===== config.mk =====
export PLATFORM = ihp-sg13g2
export DESIGN_NAME = j_i2s_rx
export DESIGN_NICKNAME = d
export VERILOG_FILES = /design/src/rtl/j_i2s_rx.sv
export SDC_FILE = /design/constraint.sdc
export NUM_CORES = 1
export LEC_CHECK = 0
export ABC_CLOCK_PERIOD_IN_PS = 2300
export BUFFER_PORTS_ARGS = -buffer_cell sg13g2_buf_2
export CAP_MARGIN = 10
export CORE_MARGIN = 25
export CORE_UTILIZATION = 59
export CTS_CLUSTER_DIAMETER = 40
export DETAILED_ROUTE_END_ITERATION = 8
export PLACE_DENSITY = 0.86
export REMOVE_ABC_BUFFERS = 1
export SLEW_MARGIN = 5
export SYNTH_ARGS = -nofsm -noshare
export SYNTH_HDL_FRONTEND = slang
export SYNTH_SLANG_ARGS = --single-unit

===== constraint.sdc =====
create_clock -name sys_clk -period 2.3 [get_ports sys_clk]
set_clock_uncertainty 0.1 [all_clocks]
set_input_delay 0.69 -clock sys_clk [delete_from_list [all_inputs] [get_ports sys_clk]]
set_output_delay 0.69 -clock sys_clk [all_outputs]
set_load 0.01 [all_outputs]

===== src/rtl/j_i2s_rx.sv =====
// j_i2s_rx: oversampled I2S receiver, MSB-first words to left/right registers with ready/ack and a load strobe.
// Define J_I2S_RX_OVERRUN_EN to build the sticky lovr/rovr overrun flags; otherwise they read as 0.
module j_i2s_rx #(
  parameter int WIDTH = 16
) (
  input  logic             sys_clk,
  input  logic             resetl,
  input  logic             en,
  input  logic             sck,
  input  logic             ws,
  input  logic             sd,
  output logic [WIDTH-1:0] ldata,
  output logic [WIDTH-1:0] rdata,
  output logic             lrdy,
  output logic             rrdy,
  input  logic             lack,
  input  logic             rack,
  output logic             wstb,
  output logic             wch,
  output logic             lovr,
  output logic             rovr
);
  localparam int CW = $clog2(WIDTH + 1);
  localparam logic SYNC = 1'b0;
  localparam logic RUN = 1'b1;
  // Synchroniser stages packed as {sck, ws, sd}; only sck needs the history stage.
  logic [2:0] s1_q, s2_q;
  logic s3_q;
  logic state_q, state_d, wsp_q, wsp_d;
  logic [WIDTH-1:0] shreg_q, shreg_d, ldata_q, ldata_d, rdata_q, rdata_d, mask, word;
  logic [CW-1:0] cnt_q, cnt_d;
  logic lrdy_q, lrdy_d, rrdy_q, rrdy_d, wstb_q, wstb_d, wch_q, wch_d;
  logic rise, bdry, run, ld, lld, rld;
  always_comb begin
    rise = s2_q[2] & ~s3_q;
    bdry = rise & (s2_q[1] != wsp_q);
    run = en & (state_q == RUN);
    ld = run & bdry;
    lld = ld & ~wsp_q;
    rld = ld & wsp_q;
    // Shifting past the LSB leaves mask at 0, so overlong words drop their extra bits.
    mask = {1'b1, {(WIDTH-1){1'b0}}} >> cnt_q;
    word = shreg_q | (s2_q[0] ? mask : '0);
    state_d = !en ? SYNC : (bdry ? RUN : state_q);
    wsp_d = rise ? s2_q[1] : wsp_q;
    shreg_d = bdry ? '0 : ((run & rise) ? word : shreg_q);
    cnt_d = bdry ? '0 : ((run & rise) ? cnt_q + CW'(cnt_q != CW'(WIDTH)) : cnt_q);
    ldata_d = lld ? word : ldata_q;
    rdata_d = rld ? word : rdata_q;
    lrdy_d = lld | (lrdy_q & ~lack);
    rrdy_d = rld | (rrdy_q & ~rack);
    wstb_d = ld;
    wch_d = ld ? wsp_q : wch_q;
  end
  always_ff @(posedge sys_clk or negedge resetl) begin
    if (!resetl) begin
      s1_q <= '0;
      s2_q <= '0;
      s3_q <= 1'b0;
      state_q <= SYNC;
      wsp_q <= 1'b0;
      shreg_q <= '0;
      cnt_q <= '0;
      ldata_q <= '0;
      rdata_q <= '0;
      lrdy_q <= 1'b0;
      rrdy_q <= 1'b0;
      wstb_q <= 1'b0;
      wch_q <= 1'b0;
    end else begin
      s1_q <= {sck, ws, sd};
      s2_q <= s1_q;
      s3_q <= s2_q[2];
      state_q <= state_d;
      wsp_q <= wsp_d;
      shreg_q <= shreg_d;
      cnt_q <= cnt_d;
      ldata_q <= ldata_d;
      rdata_q <= rdata_d;
      lrdy_q <= lrdy_d;
      rrdy_q <= rrdy_d;
      wstb_q <= wstb_d;
      wch_q <= wch_d;
    end
  end
  assign ldata = ldata_q;
  assign rdata = rdata_q;
  assign lrdy = lrdy_q;
  assign rrdy = rrdy_q;
  assign wstb = wstb_q;
  assign wch = wch_q;
`ifdef J_I2S_RX_OVERRUN_EN
  logic lovr_q, lovr_d, rovr_q, rovr_d;
  // A same-cycle ack both keeps the flag clear and wins over a fresh overrun.
  always_comb begin
    lovr_d = ((lld & lrdy_q) | lovr_q) & ~lack;
    rovr_d = ((rld & rrdy_q) | rovr_q) & ~rack;
  end
  always_ff @(posedge sys_clk or negedge resetl) begin
    if (!resetl) begin
      lovr_q <= 1'b0;
      rovr_q <= 1'b0;
    end else begin
      lovr_q <= lovr_d;
      rovr_q <= rovr_d;
    end
  end
  assign lovr = lovr_q;
  assign rovr = rovr_q;
`else
  assign lovr = 1'b0;
  assign rovr = 1'b0;
`endif
endmodule

==> out/qor.txt, run 1 <==
Status = finished, violations left
Failing checks = fanout limit
Initial antenna violation count = 0
Final Setup Violations = 0
Cts bufs inserted = 17
Hold buffer count at CTS = 0
GRT Residual Overflow = 0
IO Pins = 46
PortBufs = 43
Drt wl/cell = 25.13 µm
Cell variety after synth = 24
Post-DP HPWL = 6099 µm
Worst R2R Path Depth = 7
Sequential share of the synthesized area = 65.68%
Final nets = 327
Ratio of cells with drive above 1 in the final layout = 25.98%
Synthesized area = 4922 µm²
Power share of the sequential group = 61.8%
Comb pwr share = 7.3%
Yosys top cell area share = 65.68%
Critical-path top delay cell = nor3_2
Yosys reg bits = 66
Synth Area per Inst = 20.34 µm²
Pins over their slew limit = 0
Drt drc = 0
Vias in the first global route = 2,104
Reg2Reg Capture Point = rdata[6]
CTS Sinks = 66
Clock-pin slew on the worst setup and hold paths = 0.03 ns
Worst hold start = s1_q[2]
Tapcells = 0
Cell area power density = 480.8 nW/µm²
Layout area overhead = 18.47%
H-tree levels = 4
Cell with the most instances after synthesis = dfrbpq_1
Clk Latency, worst-skew pair = 0.33 ns
Clock Tree Buf Depth = 2
Post CTS Setup Buffer Count = 0
WL final = 8318 µm
LEAKAGE = 0.1687 µW
CP max stage delay = 0.25 ns
Global Route Usage Sum = 6.156%
CP startpoint kind = primary input
TNS Setup = 0 ns
Max-cap check violation count = 0
Core area = 7887 µm²
Cell accounting for the most synthesized area = dfrbpq_1
Clock power frac = 30.9%
Max-fanout violation count = 1
Dominant synthesized flop cell = dfrbpq_1
First-pass GRT wire length = 13,310 µm
RSZ-0062 raised after global routing = no
Initial Util = 62.41%
Worst Hold End = s2_q[2]
Int Power = 2328 µW
Switching pwr = 475.4 µW
Drt initial violations = 98
DIE AREA = 19,980 µm²
Die height = 141.3 µm
Worst-path fanout max = 8
CP cell instances = buf_2 > nand2_2 > buf_1 > nor3_2 > buf_2 > buf_1 > nor2_1 > a21oi_1
Via/cell ratio = 6.088
Worst R2R Start = s3_q
Data arrival, critical path = 1.67 ns
Dominant cells by area after synthesis = dfrbpq_1 66%, a21oi_1 10%, nor2_1 7.8%
Max VDD drop = 4.572 mV
Post-synth top cells = 66 x dfrbpq_1, 55 x a21oi_1, 53 x nor2_1, 12 x a21oi_2, 9 x nand2b_1
Kind of critical path = primary input to flop
First-pass DRT Iterations = 4
ANT nets after route = 0
Placer Congestion = 0.5101
Hold slack = 0.1008 ns
Largest delay share family, worst path = buffers and inverters
Fin cells = 331
Min cycle time layout = 1.565 ns
Ant diodes = 0
Rel. slew slack = 84.54%
Fin crit share = 68.04%
Instance count of the mapped netlist = 242
YS warnings = 1
Number of cells after detailed placement = 300
Via count = 2,015
Post_cts resized = 0
F_max = 639.0 MHz
Switch share = 16.95%
Worst-Margin Slew = 0.3875 ns
Final hold vios = 0
CTS tree = done
Hold Path Class = flop to flop
DIE WIDTH = 141.3 µm
Hold path depth = 0
Core Util, Final = 73.94%
Bufs and invs on worst path = 4
Clk root buf = buf_4
Crit. End Element = flop
Row Count = 23
Largest net degree at the start of global routing = 17
R2R setup slack = 0.91 ns
Worst EP required = 2.41 ns
power by group through the flow:
stage / logic (µW) / clock network [µW] / registers, µW
final: 205 / 868 / 1730
after global routing: 232 / 932 / 1740
after CTS: 212 / 877 / 1730
after detailed placement: 209 / 0 / 1750
after global placement: 204 / 0 / 1740
after floorplan: 70.3 / 0 / 1760
layer usage:
| metal | vias up | routed length, µm | GRT usage, % | share of wire, % |
|---|---|---|---|---|
| Metal2 | 948 | 4521 | 15.55 | 54 |
| Metal3 | 31 | 3645 | 9.743 | 44 |
| Metal5 | - | 0 | 0 | 0 |
| Metal4 | 0 | 151 | 0 | 1.8 |
| Metal1 | 1036 | - | - | - |
through the flow:
step | worst slack (ns) | total power, µW | cell area, µm²
floorplan | 0.3214 | 1832 | 4781
global placement | 0.4666 | 1949 | 5363
detailed placement | 0.4127 | 1957 | 5363
CTS | 0.7548 | 2822 | 5831
global route | 0.6722 | 2904 | 5831
finish | 0.7350 | 2804 | 5831
layout by cell type (no fill, tap or decap):
cell type / count
nor3_1: 1
a21oi_2: 12
or3_1: 1
nor4_1: 4
a21oi_1: 55
nand2b_1: 9
nor2_2: 3
o21ai_1: 2
tielo: 2
buf_2: 45
xnor2_1: 3
and4_1: 1
nor4_2: 1
nor2_1: 53
buf_8: 16
dfrbpq_1: 66
or2_1: 2
nand2_1: 3
buf_1: 22
nor3_2: 5
nand2_2: 1
mux2_1: 1
inv_1: 20
nand2b_2: 1
buf_4: 2
kinds of logic after synthesis:
family / after synthesis / share of synthesized area [%]
xor+xnor: 3 / 0.8846
simple gates: 85 / 15.19
compound gates: 69 / 14.04
buf+inv: 17 / 3.686
mux: 1 / 0.3686
flops: 66 / 65.68
other cells: 1 / 0.1474
worst max path at each step:
stage                     cells past startpoint  slack (ns)  start   endpoint
after floorplan                               4        0.32     en        wch
after global placement                        8        0.47     en  rdata[14]
after detailed placement                      8        0.41     en  rdata[14]
after CTS                                     8        0.75     en   rdata[6]
after global routing                          8        0.67     en  rdata[14]
final                                         8        0.74     en   rdata[6]
sequential cells by signal, indices dropped and copies added, names as in the netlist:
name     count
cnt_q        5
ldata       16
lrdy         1
rdata       16
rrdy         1
s1_q         3
s2_q         3
s3_q         1
shreg_q     16
state_q      1
wch          1
wsp_q        1
wstb         1
layout make-up:
cell class                 instances  area [µm²]
sequential                        66        3233
clock inverter                    14       76.20
multi-input combinational        158        1501
clock buffer                      17       391.9
fill                             337        2056
tie                                2       14.52
inverter                           6       32.66
timing repair buffer              68       582.4
worst register-to-register path, stage delays in order (launching register included):
cell	delay, ns
dfrbpq_1	0.16
nand2b_2	0.13
buf_1	0.16
nor3_2	0.25
buf_2	0.18
buf_1	0.16
nor2_1	0.06
a21oi_1	0.06
Power figures use the tool's default switching activity.
==> run 2: changes to the inputs <==
- ABC_CLOCK_PERIOD_IN_PS: 2300 -> 1420
- CORE_UTILIZATION: 59 -> 50
- PLACE_DENSITY: 0.86 -> 0.77
- clock period: 2.3 -> 1.42 ns (I/O delays scaled with it)
==> run 2 against run 1 <==
  * Wire length decreased by 1.3%
  * Critical path type is now flop to flop
  * Flip-flop and latch count did not move
  * First-iteration DRC count is 4.1% higher
  * Critical endpoint is now rdata[13]
  * The flow still finishes with violations (fanout limit)
==> out/qor.txt, run 2 (synthesis results as in run 1) <==
Status = finished, violations left (unchanged)
Failing checks = fanout limit (unchanged)
Most used cell, CP = a21oi_1
Data arrival, critical path = 1.37 ns (was 1.67 ns)
Hold buffer count at CTS = 0 (unchanged)
Post-DP HPWL = 6245 µm (was 6099 µm)
Drt initial violations = 102 (was 98)
LEAKAGE = 0.2474 µW (was 0.1687 µW)
Via count = 1,933 (was 2,015)
IO Pins = 46 (unchanged)
Clk Latency, worst-skew pair = 0.33 ns (about the same)
First-pass GRT wire length = 12,910 µm (was 13,310 µm)
Cts bufs inserted = 17 (unchanged)
Clock-pin slew on the worst setup and hold paths = 0.03 ns (about the same)
Final Setup Violations = 0 (unchanged)
Core Util, Final = 64.57% (was 73.94%)
Critical-path top delay cell = nor3_2 (unchanged)
CP cell instances = nand2b_1 > nor3_2 > a21oi_1 > a21oi_1 (was buf_2 > nand2_2 > buf_1 > nor3_2 > buf_2 > buf_1 > nor2_1 > a21oi_1)
TNS Setup = 0 ns (unchanged)
R2R setup slack = 0.16 ns (was 0.91 ns)
Largest delay share family, worst path = simple AND/OR/NAND/NOR gates (was buffers and inverters)
Commonest non-fill, non-tap cell in the layout = dfrbpq_1 (unchanged)
Drt wl/cell = 23.93 µm (was 25.13 µm)
Ant diodes = 0 (unchanged)
Crit. End Element = flop (unchanged)
Fin cells = 343 (was 331)
RSZ-0062 raised after global routing = no (unchanged)
# fillers = 444 (was 337)
Final hold vios = 0 (unchanged)
Largest net degree at the start of global routing = 17 (unchanged)
Hold Path Class = primary input to flop (was flop to flop)
Clock Tree Buf Depth = 2 (unchanged)
Post_cts resized = 0 (unchanged)
Post CTS Setup Buffer Count = 0 (unchanged)
GRT Residual Overflow = 0 (unchanged)
H-tree levels = 4 (unchanged)
Final nets = 339 (was 327)
Number of cells after detailed placement = 312 (was 300)
Max VDD drop = 6.506 mV (was 4.572 mV)
First-pass DRT Iterations = 4 (unchanged)
Initial antenna violation count = 0 (unchanged)
Core area = 9299 µm² (was 7887 µm²)
Max-cap check violation count = 0 (unchanged)
Ratio of cells with drive above 1 in the final layout = 27.11% (was 25.98%)
Clk root buf = buf_4 (unchanged)
Rel. slew slack = 86.34% (was 84.54%)
Initial Util = 52.94% (was 62.41%)
Drt drc = 0 (unchanged)
Die height = 149.2 µm (was 141.3 µm)
Max-fanout violation count = 1 (unchanged)
Row Count = 25 (was 23)
WL final = 8207 µm (was 8318 µm)
F_max = 790.9 MHz
Vias in the first global route = 2,034 (was 2,104)
Kind of critical path = flop to flop (was primary input to flop)
PortBufs = 43 (unchanged)
ANT nets after route = 0 (unchanged)
DIE WIDTH = 149.2 µm (was 141.3 µm)
Via/cell ratio = 5.636 (was 6.088)
CP max stage delay = 0.32 ns (was 0.25 ns)
Placer Congestion = 0.5042 (was 0.5101)
Worst-Margin Slew = 0.3425 ns (was 0.3875 ns)
Worst-path fanout max = 8 (unchanged)
Bufs and invs on worst path = 0 (was 4)
Fin crit share = 89.04%
CTS tree = done (unchanged)
DIE AREA = 22,270 µm² (was 19,980 µm²)
Most frequent cells in the layout = 66 x dfrbpq_1, 55 x a21oi_1, 53 x nor2_1 (unchanged)
Tapcells = 0 (unchanged)
Pins over their slew limit = 0 (unchanged)
Layout area overhead = 21.97% (was 18.47%)
Min cycle time layout = 1.264 ns
Global Route Usage Sum = 5.361% (was 6.156%)
Cell area power density = 754.9 nW/µm² (was 480.8 nW/µm²)
CTS Sinks = 66 (unchanged)
CP startpoint kind = flop (was primary input)
Worst EP required = 1.53 ns (was 2.41 ns)
-- run 2: power by group --
group	total, µW	switching [µW]	internal [µW]
Sequential	2810	59.1	2750
Clock	1390	513	877
Combinational	336	180	156
-- run 2: path summary, 6_finish.rpt --
check	startpoint	end	depth (start not counted)
setup / recovery	cnt_q[4]	rdata[13]	4
max in group asynchronous	resetl	shreg_q[11]	3
setup reg to reg	cnt_q[4]	rdata[13]	4
min in group asynchronous	resetl	ldata[12]	1
hold reg to reg	s1_q[2]	s2_q[2]	0
hold / removal	sd	s1_q[0]	1
-- run 2: layout make-up --
type	count	area [µm²]	area share [%]
Sequential cell	66	3233	53.85
Multi-Input combinational cell	158	1501	24.99
Timing Repair Buffer	80	754.8	12.57
Clock buffer	17	391.9	6.528
Clock inverter	14	76.20	1.269
Inverter	6	32.66	0.5440
Tie cell	2	14.52	0.2418
-- run 2: worst register-to-register path, stage delays in order (launching register included) --
cell and delay (ns):
dfrbpq_1 0.20, nand2b_1 0.20, nor3_2 0.32, a21oi_1 0.21, a21oi_1 0.10
-- run 2: through the flow --
step	worst slack, ns	hold WS, ns	instance area (µm²)	total power [µW]
after global routing	0.03471	0.03940	6004	4714
after global placement	0.07523	0.08395	5536	3170
after floorplan	-0.2946	0.08358	4781	2967
after CTS	0.1497	0.07052	6004	4575
after detailed placement	0.01181	0.08422	5536	3179
final	0.1556	0.07902	6004	4533
-- run 2: routing by layer --
| layer | wire length, µm | global-route usage, % | share of wire, % |
|---|---|---|---|
| Metal2 | 4414 | 13.30 | 54 |
| Metal3 | 3673 | 8.665 | 45 |
| Metal4 | 120 | 0 | 1.5 |
| Metal5 | 0 | 0 | 0 |
==> run 3: changes to the inputs <==
--- a/config.mk
+++ b/config.mk
@@ -10,2 +10,3 @@
 export CAP_MARGIN = 10
+export CORE_ASPECT_RATIO = 0.6
 export CORE_MARGIN = 25
@@ -14,3 +15,3 @@
 export DETAILED_ROUTE_END_ITERATION = 8
-export PLACE_DENSITY = 0.77
+export PLACE_DENSITY = 0.81
 export REMOVE_ABC_BUFFERS = 1
==> constraint.sdc (replaced) <==
create_clock -name sys_clk -period 1.42 [get_ports sys_clk]
set_clock_uncertainty 0.1 [all_clocks]
set_input_delay 0.213 -clock sys_clk [delete_from_list [all_inputs] [get_ports sys_clk]]
set_output_delay 0.213 -clock sys_clk [all_outputs]
set_load 0.01 [all_outputs]
==> run 3 against run 2 <==
  * The run still ends with fanout limit unresolved
  * Design area rose by 0.24%
  * Global-route usage rose by 0.37 points
  * Sequential power barely moved
  * Total power rose by 0.79%
  * Register-to-register slack got worse by 0.03 ns
==> out/qor.txt, run 3 (synthesis results as in run 1) <==
Worst Setup SP = en (was cnt_q[4])
Via/cell ratio = 5.866 (was 5.636)
Ant diodes = 0 (unchanged)
Final instance area = 6018 µm² (was 6004 µm²)
Worst EP required = 1.53 ns (about the same)
Final worst setup slack = 0.08987 ns (was 0.1556 ns)
Min cycle time layout = 1.330 ns (was 1.264 ns)
Global Route Usage Sum = 5.734% (was 5.361%)
CP startpoint kind = primary input (was flop)
Failing checks = fanout limit (unchanged)
Most frequent cells in the layout = 66 x dfrbpq_1, 55 x a21oi_1, 53 x nor2_1 (unchanged)
Worst-path fanout max = 7 (was 8)
Clock Tree Buf Depth = 2 (unchanged)
Worst slack, placed = 0.1311 ns (was 0.01181 ns)
TNS Setup = 0 ns (unchanged)
Hold buffer count at CTS = 6 (was 0)
LEAKAGE = 0.2382 µW (was 0.2474 µW)
Die height = 126.9 µm (was 149.2 µm)
CTS tree = done (unchanged)
Clock-pin slew on the worst setup and hold paths = 0.03 ns (about the same)
Final hold vios = 0 (unchanged)
Rel. slew slack = 84.31% (was 86.34%)
PortBufs = 43 (unchanged)
Fin crit share = 93.67% (was 89.04%)
Core area = 9136 µm² (was 9299 µm²)
DIE AREA = 22,590 µm² (was 22,270 µm²)
ANT nets after route = 0 (unchanged)
Cts bufs inserted = 17 (unchanged)
Placer Congestion = 0.5314 (was 0.5042)
First-pass DRT Iterations = 4 (unchanged)
Final nets = 339 (unchanged)
Metal2 Use GR = 12.91% (was 13.30%)
Worst-Margin Slew = 0.3933 ns (was 0.3425 ns)
Max VDD drop = 19.46 mV (was 6.506 mV)
Commonest non-fill, non-tap cell in the layout = dfrbpq_1 (unchanged)
GR Layer Usage Metal3 = 10.28% (was 8.665%)
WL final = 8944 µm (was 8207 µm)
Via count = 2,012 (was 1,933)
Max-cap check violation count = 0 (unchanged)
Bufs and invs on worst path = 3 (was 0)
Initial antenna violation count = 0 (unchanged)
Final Setup Violations = 0 (unchanged)
Clk root buf = buf_4 (unchanged)
Tapcells = 0 (unchanged)
CP cell instances = dlygate4sd3_1 > buf_2 > nand2_2 > buf_1 > nor4_1 > a21oi_1 > nor2_1 (was nand2b_1 > nor3_2 > a21oi_1 > a21oi_1)
Crit. End Element = flop (unchanged)
# fillers = 428 (was 444)
Row Count = 19 (was 25)
Hold slack = 0.02480 ns (was 0.07902 ns)
Clk Latency, worst-skew pair = 0.33 ns (about the same)
Largest delay share family, worst path = buffers and inverters (was simple AND/OR/NAND/NOR gates)
Cell area power density = 759.1 nW/µm² (was 754.9 nW/µm²)
Crit path to = shreg_q[7] (was rdata[13])
F_max = 751.8 MHz (was 790.9 MHz)
Ratio of cells with drive above 1 in the final layout = 27.70% (was 27.11%)
Drt initial violations = 76 (was 102)
Post-DP HPWL = 6707 µm (was 6245 µm)
DIE WIDTH = 178.1 µm (was 149.2 µm)
Placed inst area = 5452 µm² (was 5536 µm²)
Layout area overhead = 22.26% (was 21.97%)
Drt drc = 0 (unchanged)
Data arrival, critical path = 1.44 ns (was 1.37 ns)
H-tree levels = 4 (unchanged)
Largest net degree at the start of global routing = 17 (unchanged)
Worst R2R Start = s3_q (was cnt_q[4])
Worst R2R Path Depth = 5 (was 4)
Kind of critical path = primary input to flop (was flop to flop)
GRT Metal4 Usage = 0% (unchanged)
Cell depth of the worst setup path = 7 (was 4)
Post CTS Setup Buffer Count = 0 (unchanged)
GRT Residual Overflow = 0 (unchanged)
Max-fanout violation count = 1 (unchanged)
Post_cts resized = 0 (unchanged)
Busiest grt layer = Metal2 (unchanged)
Initial Util = 53.88% (was 52.94%)
Reg2Reg Capture Point = shreg_q[7] (was rdata[13])
Tot Pwr = 4569 µW (was 4533 µW)
Critical-path top delay cell = dlygate4sd3_1 (was nor3_2)
Hold Path Class = primary input to asynchronous set/reset pin (was primary input to flop)
CTS Sinks = 66 (unchanged)
Drt wl/cell = 26.08 µm (was 23.93 µm)
R2R setup slack = 0.13 ns (was 0.16 ns)
IO Pins = 46 (unchanged)
Vias in the first global route = 2,222 (was 2,034)
CP max stage delay = 0.34 ns (was 0.32 ns)
RSZ-0062 raised after global routing = no (unchanged)
First-pass GRT wire length = 14,230 µm (was 12,910 µm)
Pins over their slew limit = 0 (unchanged)
Status = finished, violations left (unchanged)
run 3: cell count changes in the layout (fill, tap and decap cells not counted), sizes merged:
cell,previous run,this run
buf,97,91
dlygate4sd3,0,6
run 3: report_power, final:
| part | internal (µW) | total, µW | switching (µW) |
|---|---|---|---|
| Clock | 878 | 1420 | 538 |
| Sequential | 2750 | 2810 | 60.2 |
| Combinational | 160 | 346 | 186 |
| Total | 3780 | 4570 | 785 |
run 3: area by class of cell:
cell class | instances | area [µm²] | share of cell area, %
Inverter | 6 | 32.66 | 0.5427
Sequential cell | 66 | 3233 | 53.72
Multi-Input combinational cell | 158 | 1501 | 24.93
Tie cell | 2 | 14.52 | 0.2412
Timing Repair Buffer | 80 | 769.3 | 12.78
Clock inverter | 14 | 76.20 | 1.266
Clock buffer | 17 | 391.9 | 6.512
run 3: per-stage QoR:
step	utilization, %	std cells
final	65.88	343
after global routing	65.88	343
after CTS	65.88	343
after detailed placement	59.68	306
after global placement	59.68	306
after floorplan	-	232
run 3: per-layer routing:
metal / routed length, µm / share of wire, %
Metal4: 49 / 0.55
Metal2: 4444 / 50
Metal3: 4449 / 50
Metal5: 0 / 0
run 3: how the worst min path moves through the flow:
| stage | slack (ns) | to | cells past startpoint |
|---|---|---|---|
| after CTS | 0.03 | cnt_q[0] | 1 |
| after global routing | 0.02 | cnt_q[0] | 1 |
| after global placement | 0.08 | s2_q[2] | 0 |
| after floorplan | 0.08 | s2_q[0] | 0 |
| final | 0.02 | cnt_q[0] | 1 |
| after detailed placement | 0.09 | s2_q[1] | 0 |
run 3: worst reg2reg max path: stages (launching register included):
cell and delay [ns]:
dfrbpq_1 0.17, nand2b_2 0.14, buf_1 0.17, nor4_1 0.37, a21oi_1 0.15, nor2_1 0.08
